### config.mk
export PLATFORM = ihp-sg13g2
export DESIGN_NAME = axil_cmd_sequencer
export DESIGN_NICKNAME = d
export VERILOG_FILES = /design/src/rtl/axil_seq_pkg.sv /design/src/rtl/axil_cmd_fifo.sv /design/src/rtl/axil_cmd_sequencer.sv
export SDC_FILE = /design/constraint.sdc
export NUM_CORES = 1
export LEC_CHECK = 0
export ABC_CLOCK_PERIOD_IN_PS = 1100
export BUFFER_PORTS_ARGS = -buffer_cell sg13g2_buf_4
export CORE_ASPECT_RATIO = 0.7
export CORE_MARGIN = 18
export CORE_UTILIZATION = 35
export CTS_CLUSTER_DIAMETER = 30
export DETAILED_ROUTE_END_ITERATION = 8
export SLEW_MARGIN = 20
export SYNTH_ARGS = -nofsm -noshare
export SYNTH_HDL_FRONTEND = slang
export SYNTH_SLANG_ARGS = --single-unit
### constraint.sdc
create_clock -name ACLK -period 1.1 [get_ports ACLK]
set_input_delay 0.11 -clock ACLK [delete_from_list [all_inputs] [get_ports ACLK]]
set_output_delay 0.11 -clock ACLK [all_outputs]
set_load 0.01 [all_outputs]
### src/rtl/axil_seq_pkg.sv
// Shared types and widths for the AXI4-Lite command sequencer.
package axil_seq_pkg;

  localparam int AXIL_DW = 32;
  localparam int AXIL_AW = 32;

  // Sequencer FSM states
  typedef enum logic [2:0] {
    IDLE    = 3'd0,
    ISSUE   = 3'd1,
    WR_WAIT = 3'd2,
    RD_WAIT = 3'd3,
    RSP     = 3'd4
  } seq_state_t;

  // One queued client command
  typedef struct packed {
    logic               write;
    logic [AXIL_AW-1:0] addr;
    logic [AXIL_DW-1:0] wdata;
  } cmd_t;

endpackage

### src/rtl/axil_cmd_fifo.sv
// Synchronous command FIFO. The head entry is visible combinationally so the
// sequencer can latch it in the same cycle it pops.
module axil_cmd_fifo
  import axil_seq_pkg::*;
#(
  parameter int DEPTH = 4
) (
  input  logic                     clk,
  input  logic                     rst_n,
  input  logic                     push,
  input  cmd_t                     push_data,
  input  logic                     pop,
  output cmd_t                     head,
  output logic                     full,
  output logic                     empty,
  output logic [$clog2(DEPTH):0]   count
);

  localparam int PW = $clog2(DEPTH);
  localparam logic [PW:0] FULL_COUNT = (PW+1)'(DEPTH);

  cmd_t          mem [DEPTH];
  logic [PW-1:0] wr_ptr;
  logic [PW-1:0] rd_ptr;
  logic          do_push;
  logic          do_pop;

  assign full    = (count == FULL_COUNT);
  assign empty   = (count == '0);
  assign do_push = push && !full;
  assign do_pop  = pop && !empty;
  assign head    = mem[rd_ptr];

  // Storage write; contents need no reset since occupancy gates every read
  always_ff @(posedge clk) begin
    if (do_push) begin
      mem[wr_ptr] <= push_data;
    end
  end

  // Pointers wrap naturally at DEPTH; the count carries the extra bit
  always_ff @(posedge clk or negedge rst_n) begin
    if (!rst_n) begin
      wr_ptr <= '0;
      rd_ptr <= '0;
      count  <= '0;
    end else begin
      if (do_push) wr_ptr <= wr_ptr + 1'b1;
      if (do_pop)  rd_ptr <= rd_ptr + 1'b1;
      case ({do_push, do_pop})
        2'b10:   count <= count + 1'b1;
        2'b01:   count <= count - 1'b1;
        default: count <= count;
      endcase
    end
  end

endmodule

### src/rtl/axil_cmd_sequencer.sv
// Buffers client read/write commands and issues them one at a time to
// axi4_lite_top as single-cycle start pulses, returning read results or
// timeouts over a valid/ready response port.
module axil_cmd_sequencer
  import axil_seq_pkg::*;
#(
  parameter int DEPTH      = 4,
  parameter int WR_SETTLE  = 4,
  parameter int RD_TIMEOUT = 16
) (
  input  logic                     ACLK,
  input  logic                     ARESETN,
  input  logic                     cmd_valid,
  output logic                     cmd_ready,
  input  logic                     cmd_write,
  input  logic [AXIL_AW-1:0]       cmd_addr,
  input  logic [AXIL_DW-1:0]       cmd_wdata,
  output logic                     rsp_valid,
  input  logic                     rsp_ready,
  output logic [AXIL_DW-1:0]       rsp_rdata,
  output logic                     rsp_err,
  output logic                     read_s,
  output logic                     write_s,
  output logic [AXIL_AW-1:0]       address,
  output logic [AXIL_DW-1:0]       W_data,
  input  logic [AXIL_DW-1:0]       read_data_out,
  input  logic                     read_valid_out,
  output logic                     busy,
  output logic [$clog2(DEPTH):0]   cmd_count
);

  localparam logic [7:0] WR_LOAD = 8'(WR_SETTLE - 1);
  localparam logic [7:0] RD_LOAD = 8'(RD_TIMEOUT - 1);

  seq_state_t state;
  seq_state_t state_next;
  logic [7:0] cnt;
  cmd_t       push_data;
  cmd_t       head;
  logic       fifo_full;
  logic       fifo_empty;
  logic       pop;
  logic       issue_load;
  logic       cnt_zero;
  logic       rsp_capture;
  logic       rsp_release;

  assign push_data = '{write: cmd_write, addr: cmd_addr, wdata: cmd_wdata};
  assign cmd_ready = !fifo_full;
  assign busy      = (state != IDLE) || !fifo_empty;
  assign cnt_zero  = (cnt == 8'd0);

  axil_cmd_fifo #(
    .DEPTH(DEPTH)
  ) u_fifo (
    .clk       (ACLK),
    .rst_n     (ARESETN),
    .push      (cmd_valid),
    .push_data (push_data),
    .pop       (pop),
    .head      (head),
    .full      (fifo_full),
    .empty     (fifo_empty),
    .count     (cmd_count)
  );

  // State register
  always_ff @(posedge ACLK or negedge ARESETN) begin
    if (!ARESETN) begin
      state <= IDLE;
    end else begin
      state <= state_next;
    end
  end

  // Next-state logic; data beats a same-cycle timeout in RD_WAIT
  always_comb begin
    state_next = state;
    case (state)
      IDLE:    if (!fifo_empty) state_next = ISSUE;
      ISSUE:   state_next = head.write ? WR_WAIT : RD_WAIT;
      WR_WAIT: if (cnt_zero) state_next = IDLE;
      RD_WAIT: if (read_valid_out || cnt_zero) state_next = RSP;
      RSP:     if (rsp_ready) state_next = IDLE;
      default: state_next = IDLE;
    endcase
  end

  // Output/control decode for the datapath registers
  always_comb begin
    issue_load  = (state == IDLE) && !fifo_empty;
    pop         = (state == ISSUE);
    rsp_capture = (state == RD_WAIT) && (read_valid_out || cnt_zero);
    rsp_release = (state == RSP) && rsp_ready;
  end

  // Latch the head command and raise the start pulse for the ISSUE cycle
  always_ff @(posedge ACLK or negedge ARESETN) begin
    if (!ARESETN) begin
      read_s  <= 1'b0;
      write_s <= 1'b0;
      address <= '0;
      W_data  <= '0;
    end else begin
      read_s  <= issue_load && !head.write;
      write_s <= issue_load && head.write;
      if (issue_load) begin
        address <= head.addr;
        W_data  <= head.write ? head.wdata : '0;
      end
    end
  end

  // Settle/timeout counter, loaded while issuing and counted down while waiting
  always_ff @(posedge ACLK or negedge ARESETN) begin
    if (!ARESETN) begin
      cnt <= 8'd0;
    end else if (state == ISSUE) begin
      cnt <= head.write ? WR_LOAD : RD_LOAD;
    end else if (((state == WR_WAIT) || (state == RD_WAIT)) && !cnt_zero) begin
      cnt <= cnt - 8'd1;
    end
  end

  // Response register, held stable until the client accepts it
  always_ff @(posedge ACLK or negedge ARESETN) begin
    if (!ARESETN) begin
      rsp_valid <= 1'b0;
      rsp_rdata <= '0;
      rsp_err   <= 1'b0;
    end else if (rsp_capture) begin
      rsp_valid <= 1'b1;
      rsp_rdata <= read_valid_out ? read_data_out : '0;
      rsp_err   <= !read_valid_out;
    end else if (rsp_release) begin
      rsp_valid <= 1'b0;
    end
  end

endmodule

==> metrics, run 1 <==
initial core utilization a little over a third; hold path cells 4; initial antenna violation count 0; xor and xnor area share after synthesis less than 1%; crit-path cells nor2_2 -> a21oi_2 -> and3_2 -> buf_8 -> buf_16 -> buf_16 -> mux2_2; Worst Hold End state[1]$_DFFE_PN0P_; Die Y-Extent 283 µm; H-tree levels 4; Most Frequent Cell on Critical Path buf_16; synthesized area 0.0306 mm²; combinational share of power a little over a quarter; root buffer cell buf_16; WP buf/inv 3; n_diodes 0; DR WL/cell 29.7 µm; largest family of logic cells by synthesized area multiplexers; mux contribution to synthesized area approximately a quarter; Top delay family on crit path simple AND/OR/NAND/NOR gates; 1st-iter DRT viols 393; final setup fails between 150 and 200; die area around 0.11 mm²; Tapcells 0; GRT busiest layer Metal2; Area Overhead vs Synth 51.6%; compound-gate portion of the synthesized area 2.82%; r2r startpoint u_fifo.count[1]$_DFFE_PN0P_; CTS buffer count 120; Rows 65; Metal3 Track Usage GR a little under an eighth; critical path's largest stage delay between 0.2 and 0.3 ns; Ports just over 200; Placed Area about 0.036 mm²; fin crit share 105%; hold path start read_valid_out; Total Nets Final between 2000 and 2500; Worst Setup End Kind flip-flop; worst hold path type input pin to flip-flop; worst r2r dst u_fifo.mem[1][0]$_DFFE_PP_; largest net degree at the start of global routing 17; fin area approximately 0.046 mm²; FF-to-FF setup slack -0.06 ns; P_leak between 3 and 4 µW; vias in the first global route roughly 12000; gr usage total between 7 and 8%; post-synthesis simple-gate area fraction ~4%; register share of total power 39.9%; Net Sw Frac a little over a fifth; Power Total approximately 76000 µW; YS warnings 1; pins over their fanout limit 1; minimum clock period around 1.2 ns; final setup TNS -3.57 ns; share of cells above drive strength 1 a little over a quarter; CP startpoint kind flip-flop; failing checks fanout limit, setup timing; Power Internal between 50000 and 60000 µW; GR Util Metal4 0%; peak supply drop approximately 22 mV; Placer Congestion 0.531; slowest CP cell and3_2; most common cell after layout, fill and taps aside dfrbpq_1; R2R cell count 7; die width 389 µm; GR Util Metal2 roughly 17%; clk_skew ~0.01 ns; Avg Inst Size Synth 27.6 µm²; Antenna Violating Nets Remaining 0; Slew Limit Fails 0; worst-skew pair later-pin latency 0.34 ns; outcome finished, violations left; pre-CTS worst setup slack -0.129 ns; Detailed Routing Iterations Pass 1 4; Worst-path clk slew 0.02 ns; CTS tree built; first-pass GRT wire length ~91000 µm; Final Hold Fails 0; f_max 0.863 GHz; Sink Count around 380; Power Density 1630 mW/mm²; Worst slew margin between 80% and 90%; number of port buffers ~210; RSZ-0062 raised after global routing true; placed cell count about 1700; sequential fraction of the synthesis area between 60% and 70%; clock power share 34.0%; actual slew at the worst max-slew pin ~0.27 ns; Residual DRC 0; Setup WS post-layout -0.0589 ns; Max-Cap Viols 0; Psw around 16000 µW; total number of vias 10700; CP arrival approximately 1.4 ns; CTS max path bufs 3; Final Instance Count excl. Fillers between 2000 and 2500; Syn Inst Count 1110; number of vias per cell between 5 and 6; DP HPWL 41800 µm; global route overflow 0; Core ar. 0.0867 mm²; crit path max fanout 6; Yosys reg bits about 380; most frequent cells in the layout dfrbpq_1, mux2_1, tiehi, buf_4, buf_16; final WL 59700 µm; critical path type flip-flop to flip-flop; Netlist cell types 34; WP data required between 1 and 1.5 ns
==> worst max path at each step <==
stage                                 from                           to  slack [ns]  cells after the start
4_1_cts        u_fifo.count[0]$_DFFE_PN0P_                         busy       -0.11                      4
3_3_place_gp          state[1]$_DFFE_PN0P_       W_data[27]$_DFFE_PN0P_       -0.11                      8
2_1_floorplan  u_fifo.count[0]$_DFFE_PN0P_  u_fifo.mem[1][25]$_DFFE_PP_     -0.0007                      8
6_report       u_fifo.count[1]$_DFFE_PN0P_   u_fifo.mem[1][0]$_DFFE_PP_       -0.06                      7
3_5_place_dp          state[2]$_DFFE_PN0P_       W_data[30]$_DFFE_PN0P_       -0.13                      7
5_1_grt        u_fifo.count[0]$_DFFE_PN0P_  u_fifo.mem[2][43]$_DFFE_PP_       -0.13                      8
==> cells in the mapped netlist, drive strengths merged <==
| cell type | instances | area [µm²] |
|---|---|---|
| a21o | 3 | 38.1 |
| a21oi | 11 | 111 |
| a221oi | 2 | 29.0 |
| a22oi | 2 | 21.7 |
| and2 | 1 | 9.07 |
| and3 | 4 | 50.8 |
| and4 | 1 | 14.5 |
| buf | 80 | 1850 |
| dfrbpq | 378 | 18500 |
| inv | 43 | 234 |
| mux2 | 294 | 5350 |
| mux4 | 65 | 2480 |
| nand2 | 108 | 784 |
| nand2b | 5 | 45.4 |
| nand3 | 7 | 63.5 |
| nand3b | 3 | 38.1 |
| nand4 | 1 | 10.9 |
| nor2 | 9 | 72.6 |
| nor2b | 5 | 45.4 |
| nor3 | 5 | 59.9 |
| nor4 | 2 | 21.8 |
| o21ai | 73 | 662 |
| or2 | 2 | 18.1 |
| or3 | 1 | 14.5 |
| tiehi | 1 | 7.26 |
| xnor2 | 4 | 58.1 |
==> timing repair <==
action,CTS,global route
endpoints found under the setup margin,276,332
hold endpoints to repair,296,0
setup buffers,20,12
hold buffers,99,0
resized for setup,70,62
pin swaps,8,6
==> flip-flops by register name, indices dropped and copies added, names as in the netlist <==
register and cells:
read_s 1, u_fifo.mem 260, rsp_valid 1, write_s 1, rsp_err 1, state 3, W_data 32, u_fifo.rd_ptr 2
u_fifo.wr_ptr 2, u_fifo.count 3, cnt 8, rsp_rdata 32, address 32
==> cells by family (layout without fill, tap and decap cells) <==
family | count (synthesis) | after routing
AO/OA/AOI/OAI | 91 | 91
XOR/XNOR | 4 | 4
buffers and inverters | 123 | 762
flip-flops | 378 | 378
multiplexers | 359 | 359
other | 1 | 260
AND/OR/NAND/NOR | 154 | 154
==> area by class of cell <==
| cell class | instances | area (µm²) |
|---|---|---|
| Fill cell | 4265 | 40300 |
| Sequential cell | 378 | 18500 |
| Multi-Input combinational cell | 608 | 10000 |
| Timing Repair Buffer | 513 | 8810 |
| Clock buffer | 158 | 6580 |
| Tie cell | 260 | 1890 |
| Clock inverter | 48 | 339 |
| Inverter | 43 | 234 |
==> per-layer routing <==
metal / part of all wire [%] / routed length, µm / vias up
Metal2: 55 / 32700 / 4829
Metal3: 45 / 26900 / 33
Metal4: 0.23 / 137 / 0
Metal1: - / - / 5817
Metal5: 0 / 0 / -
==> tightest hold or removal path, delay by kind of cell <==
family,cells,cell delay (ns)
buf+inv,1,0.07
simple gates,2,0.09
compound gates,1,0.08
==> metrics by stage <==
stage          hold WS (ns)  utilization (%)
2_1_floorplan         0.206                -
3_3_place_gp          0.271             41.7
3_5_place_dp          0.274             41.7
4_1_cts             0.00235             52.7
5_1_grt             0.00608             53.5
6_report             0.0449             53.5
==> power by group through the flow <==
stage,sequential (µW),combinational (µW),clock [µW]
2_1_floorplan,29700,12200,0
3_3_place_gp,30100,17600,0
3_5_place_dp,30300,17800,0
4_1_cts,30300,19300,25900
5_1_grt,30800,21200,26600
6_report,30200,19700,25700
No activity file was read; power rests on OpenSTA's default activity.
==> run 2, diff against run 1 <==
Settings changed: CTS_BUF_LIST set to sg13g2_buf_8.
==> run 2 against run 1 <==
Sequential power hardly changed. Fmax grew 0.79%. Combinational power barely moved. Power shrank 14%. Critical path depth is 3 lower. Wire length shrank 1.7%. Setup slack improved by 0.0091 ns. Global-route usage decreased by 0.13 points. Final cell count barely moved. Highest routed layer unchanged. The flow still finishes with violations (fanout limit, setup timing).
==> metrics, run 2 (synthesis gave the netlist of run 1 again) <==
combinational share of power 30.3% (+4.2 points); Worst-path clk slew 0.03 ns (about the same); CTS tree built; final setup fails 172 (-3.4%); fin crit share 105% (-0.83 points); Power Internal 50800 µW (-15%); Metal4 WL post-DR 107 µm (-22%); final WL 58700 µm (-1.7%); Residual DRC 0 (unchanged); CTS max path bufs 3 (unchanged); Worst slew margin 89.4% (+0.14 points); minimum clock period 1.15 ns (-0.00911 ns); 1st-iter DRT viols 373 (-5.1%); peak supply drop 22.7 mV (+1.7%); WP data required 0.99 ns (-0.32 ns); WP buf/inv 2 (-1); largest net degree at the start of global routing 17 (unchanged); Total Nets Final 2028 (+0.099%); Worst Setup End Kind output pin; die width 389 µm (unchanged); Power Density 1500 mW/mm² (-8.2%); n_diodes 0 (unchanged); Biggest register u_fifo.mem; max reg flops 260 (unchanged); Sink Count 378 (unchanged); DP HPWL 41800 µm (unchanged); Core ar. 0.0867 mm² (unchanged); Antenna Violating Nets Remaining 0 (unchanged); first-pass GRT wire length 89000 µm (-1.8%); P_leak 3.15 µW (+2.7%); actual slew at the worst max-slew pin 0.266 ns (-0.00342 ns); DRT Metal2 WL 31800 µm (-2.5%); Tapcells 0 (unchanged); failing checks fanout limit, setup timing; root buffer cell buf_8; clk_skew 0.0143 ns (+0.00417 ns); fin area 0.0435 mm² (-6.1%); die area 0.110 mm² (unchanged); Rows 65 (unchanged); Placed Area 0.0361 mm² (unchanged); Area Overhead vs Synth 42.3%; slowest CP cell or3_2; outcome finished, violations left; pins over their fanout limit 1 (unchanged); WL Metal3 26800 µm (-0.50%); worst-skew pair later-pin latency 0.37 ns (+0.03 ns); initial core utilization 35.3% (unchanged); crit-path cells or3_2 -> buf_8 -> nand2b_2 -> buf_4; Power Total 65200 µW (-14%); worst hold path type input pin to flip-flop; Placer Congestion 0.531 (unchanged); Hold WS 0.117 ns (+0.0719 ns); number of vias per cell 5.31 (about the same); Top delay family on crit path simple AND/OR/NAND/NOR gates; critical path type flip-flop to output pin; CP startpoint kind flip-flop; global route overflow 0 (unchanged); Slew Limit Fails 0 (unchanged); most common cell after layout, fill and taps aside dfrbpq_1; Setup WS post-layout -0.0498 ns (+0.00911 ns); clock power share 23.5% (-11 points); critical path's largest stage delay 0.20 ns (-0.06 ns); vias in the first global route 12000 (-0.57%); initial antenna violation count 0 (unchanged); register share of total power 46.2% (+6.3 points); number of port buffers 206 (unchanged); crit path max fanout 3 (-3); Net Sw Frac 22.1% (+1.1 points); H-tree levels 4 (unchanged); gr usage total 6.89% (-0.13 points); CP arrival 1.04 ns (-0.33 ns); total number of vias 10700 (+0.037%); final setup TNS -3.20 ns (+0.366 ns); Die Y-Extent 283 µm (unchanged); Max-Cap Viols 0 (unchanged); f_max 0.870 GHz (+0.79%); Final Hold Fails 0 (unchanged); most frequent cells in the layout dfrbpq_1, mux2_1, tiehi, buf_4, buf_8; Psw 14400 µW (-9.3%); DR WL/cell 29.2 µm (-1.7%); Detailed Routing Iterations Pass 1 4 (unchanged); CTS buffer count 120 (unchanged); RSZ-0062 raised after global routing true; Ports 207 (unchanged); share of cells above drive strength 1 27.3% (-0.23 points)
## run 2: path summary, 6_finish.rpt
kind	slack, ns	cells past startpoint	start	to
max reg2reg	-0.05	8	u_fifo.count[1]$_DFFE_PN0P_	u_fifo.mem[3][27]$_DFFE_PP_
min	0.12	5	cmd_valid	u_fifo.wr_ptr[0]$_DFFE_PN0P_
max	-0.05	4	u_fifo.count[0]$_DFFE_PN0P_	busy
max in group asynchronous	0.23	4	ARESETN	rsp_rdata[10]$_DFFE_PN0P_
min in group asynchronous	0.38	2	ARESETN	rsp_rdata[3]$_DFFE_PN0P_
min reg2reg	0.29	2	W_data[5]$_DFFE_PN0P_	W_data[5]$_DFFE_PN0P_
## run 2: metal layers
layer / vias up / share of wire, % / global-route usage, %
Metal2: 4854 / 54 / 16.1
Metal4: 0 / 0.18 / 0
Metal3: 31 / 46 / 11.8
Metal1: 5798 / - / -
Metal5: - / 0 / 0
## run 2: worst register-to-register path, delay by kind of cell, from the launching register on
family	cells	stage delay (ns)
buffers and inverters	4	0.42
DFF	1	0.19
and+or+nand+nor	2	0.16
muxes	1	0.13
AOI/OAI and AO/OA	1	0.12
## run 2: final cells by class
class	count	area, µm²
clock buffers	149	3510
clock inverters	57	423
fillers	4507	43100
inverters	43	234
multi-input cells	608	10000
flip-flops and latches	378	18500
tie cells	260	1890
repair buffers	515	8950
## run 2: repair_timing
| item | CTS | global route |
|---|---|---|
| hold buffers | 100 | 0 |
| gates resized for setup | 55 | 72 |
| cloned | 0 | 0 |
| hold endpoints to repair | 298 | 0 |
| setup endpoints to repair | 271 | 322 |
| setup buffers | 17 | 16 |
| pin swaps | 8 | 8 |
## run 2: through the flow
stage / util (%) / cells / setup WS, ns
global route: 50.2 / 2010 / -0.138
floorplan: - / 1369 / -0.000749
detailed placement: 41.7 / 1673 / -0.129
CTS: 49.0 / 1996 / -0.131
finish: 50.2 / 2010 / -0.0498
global placement: 41.7 / 1673 / -0.108
## run 2: power by group through the flow
stage          clock (µW)  sequential, µW  combinational, µW
6_report            15300           30200              19700
5_1_grt             16100           30700              21200
4_1_cts             15300           30200              19000
3_5_place_dp            0           30300              17800
3_3_place_gp            0           30100              17600
2_1_floorplan           0           29700              12200
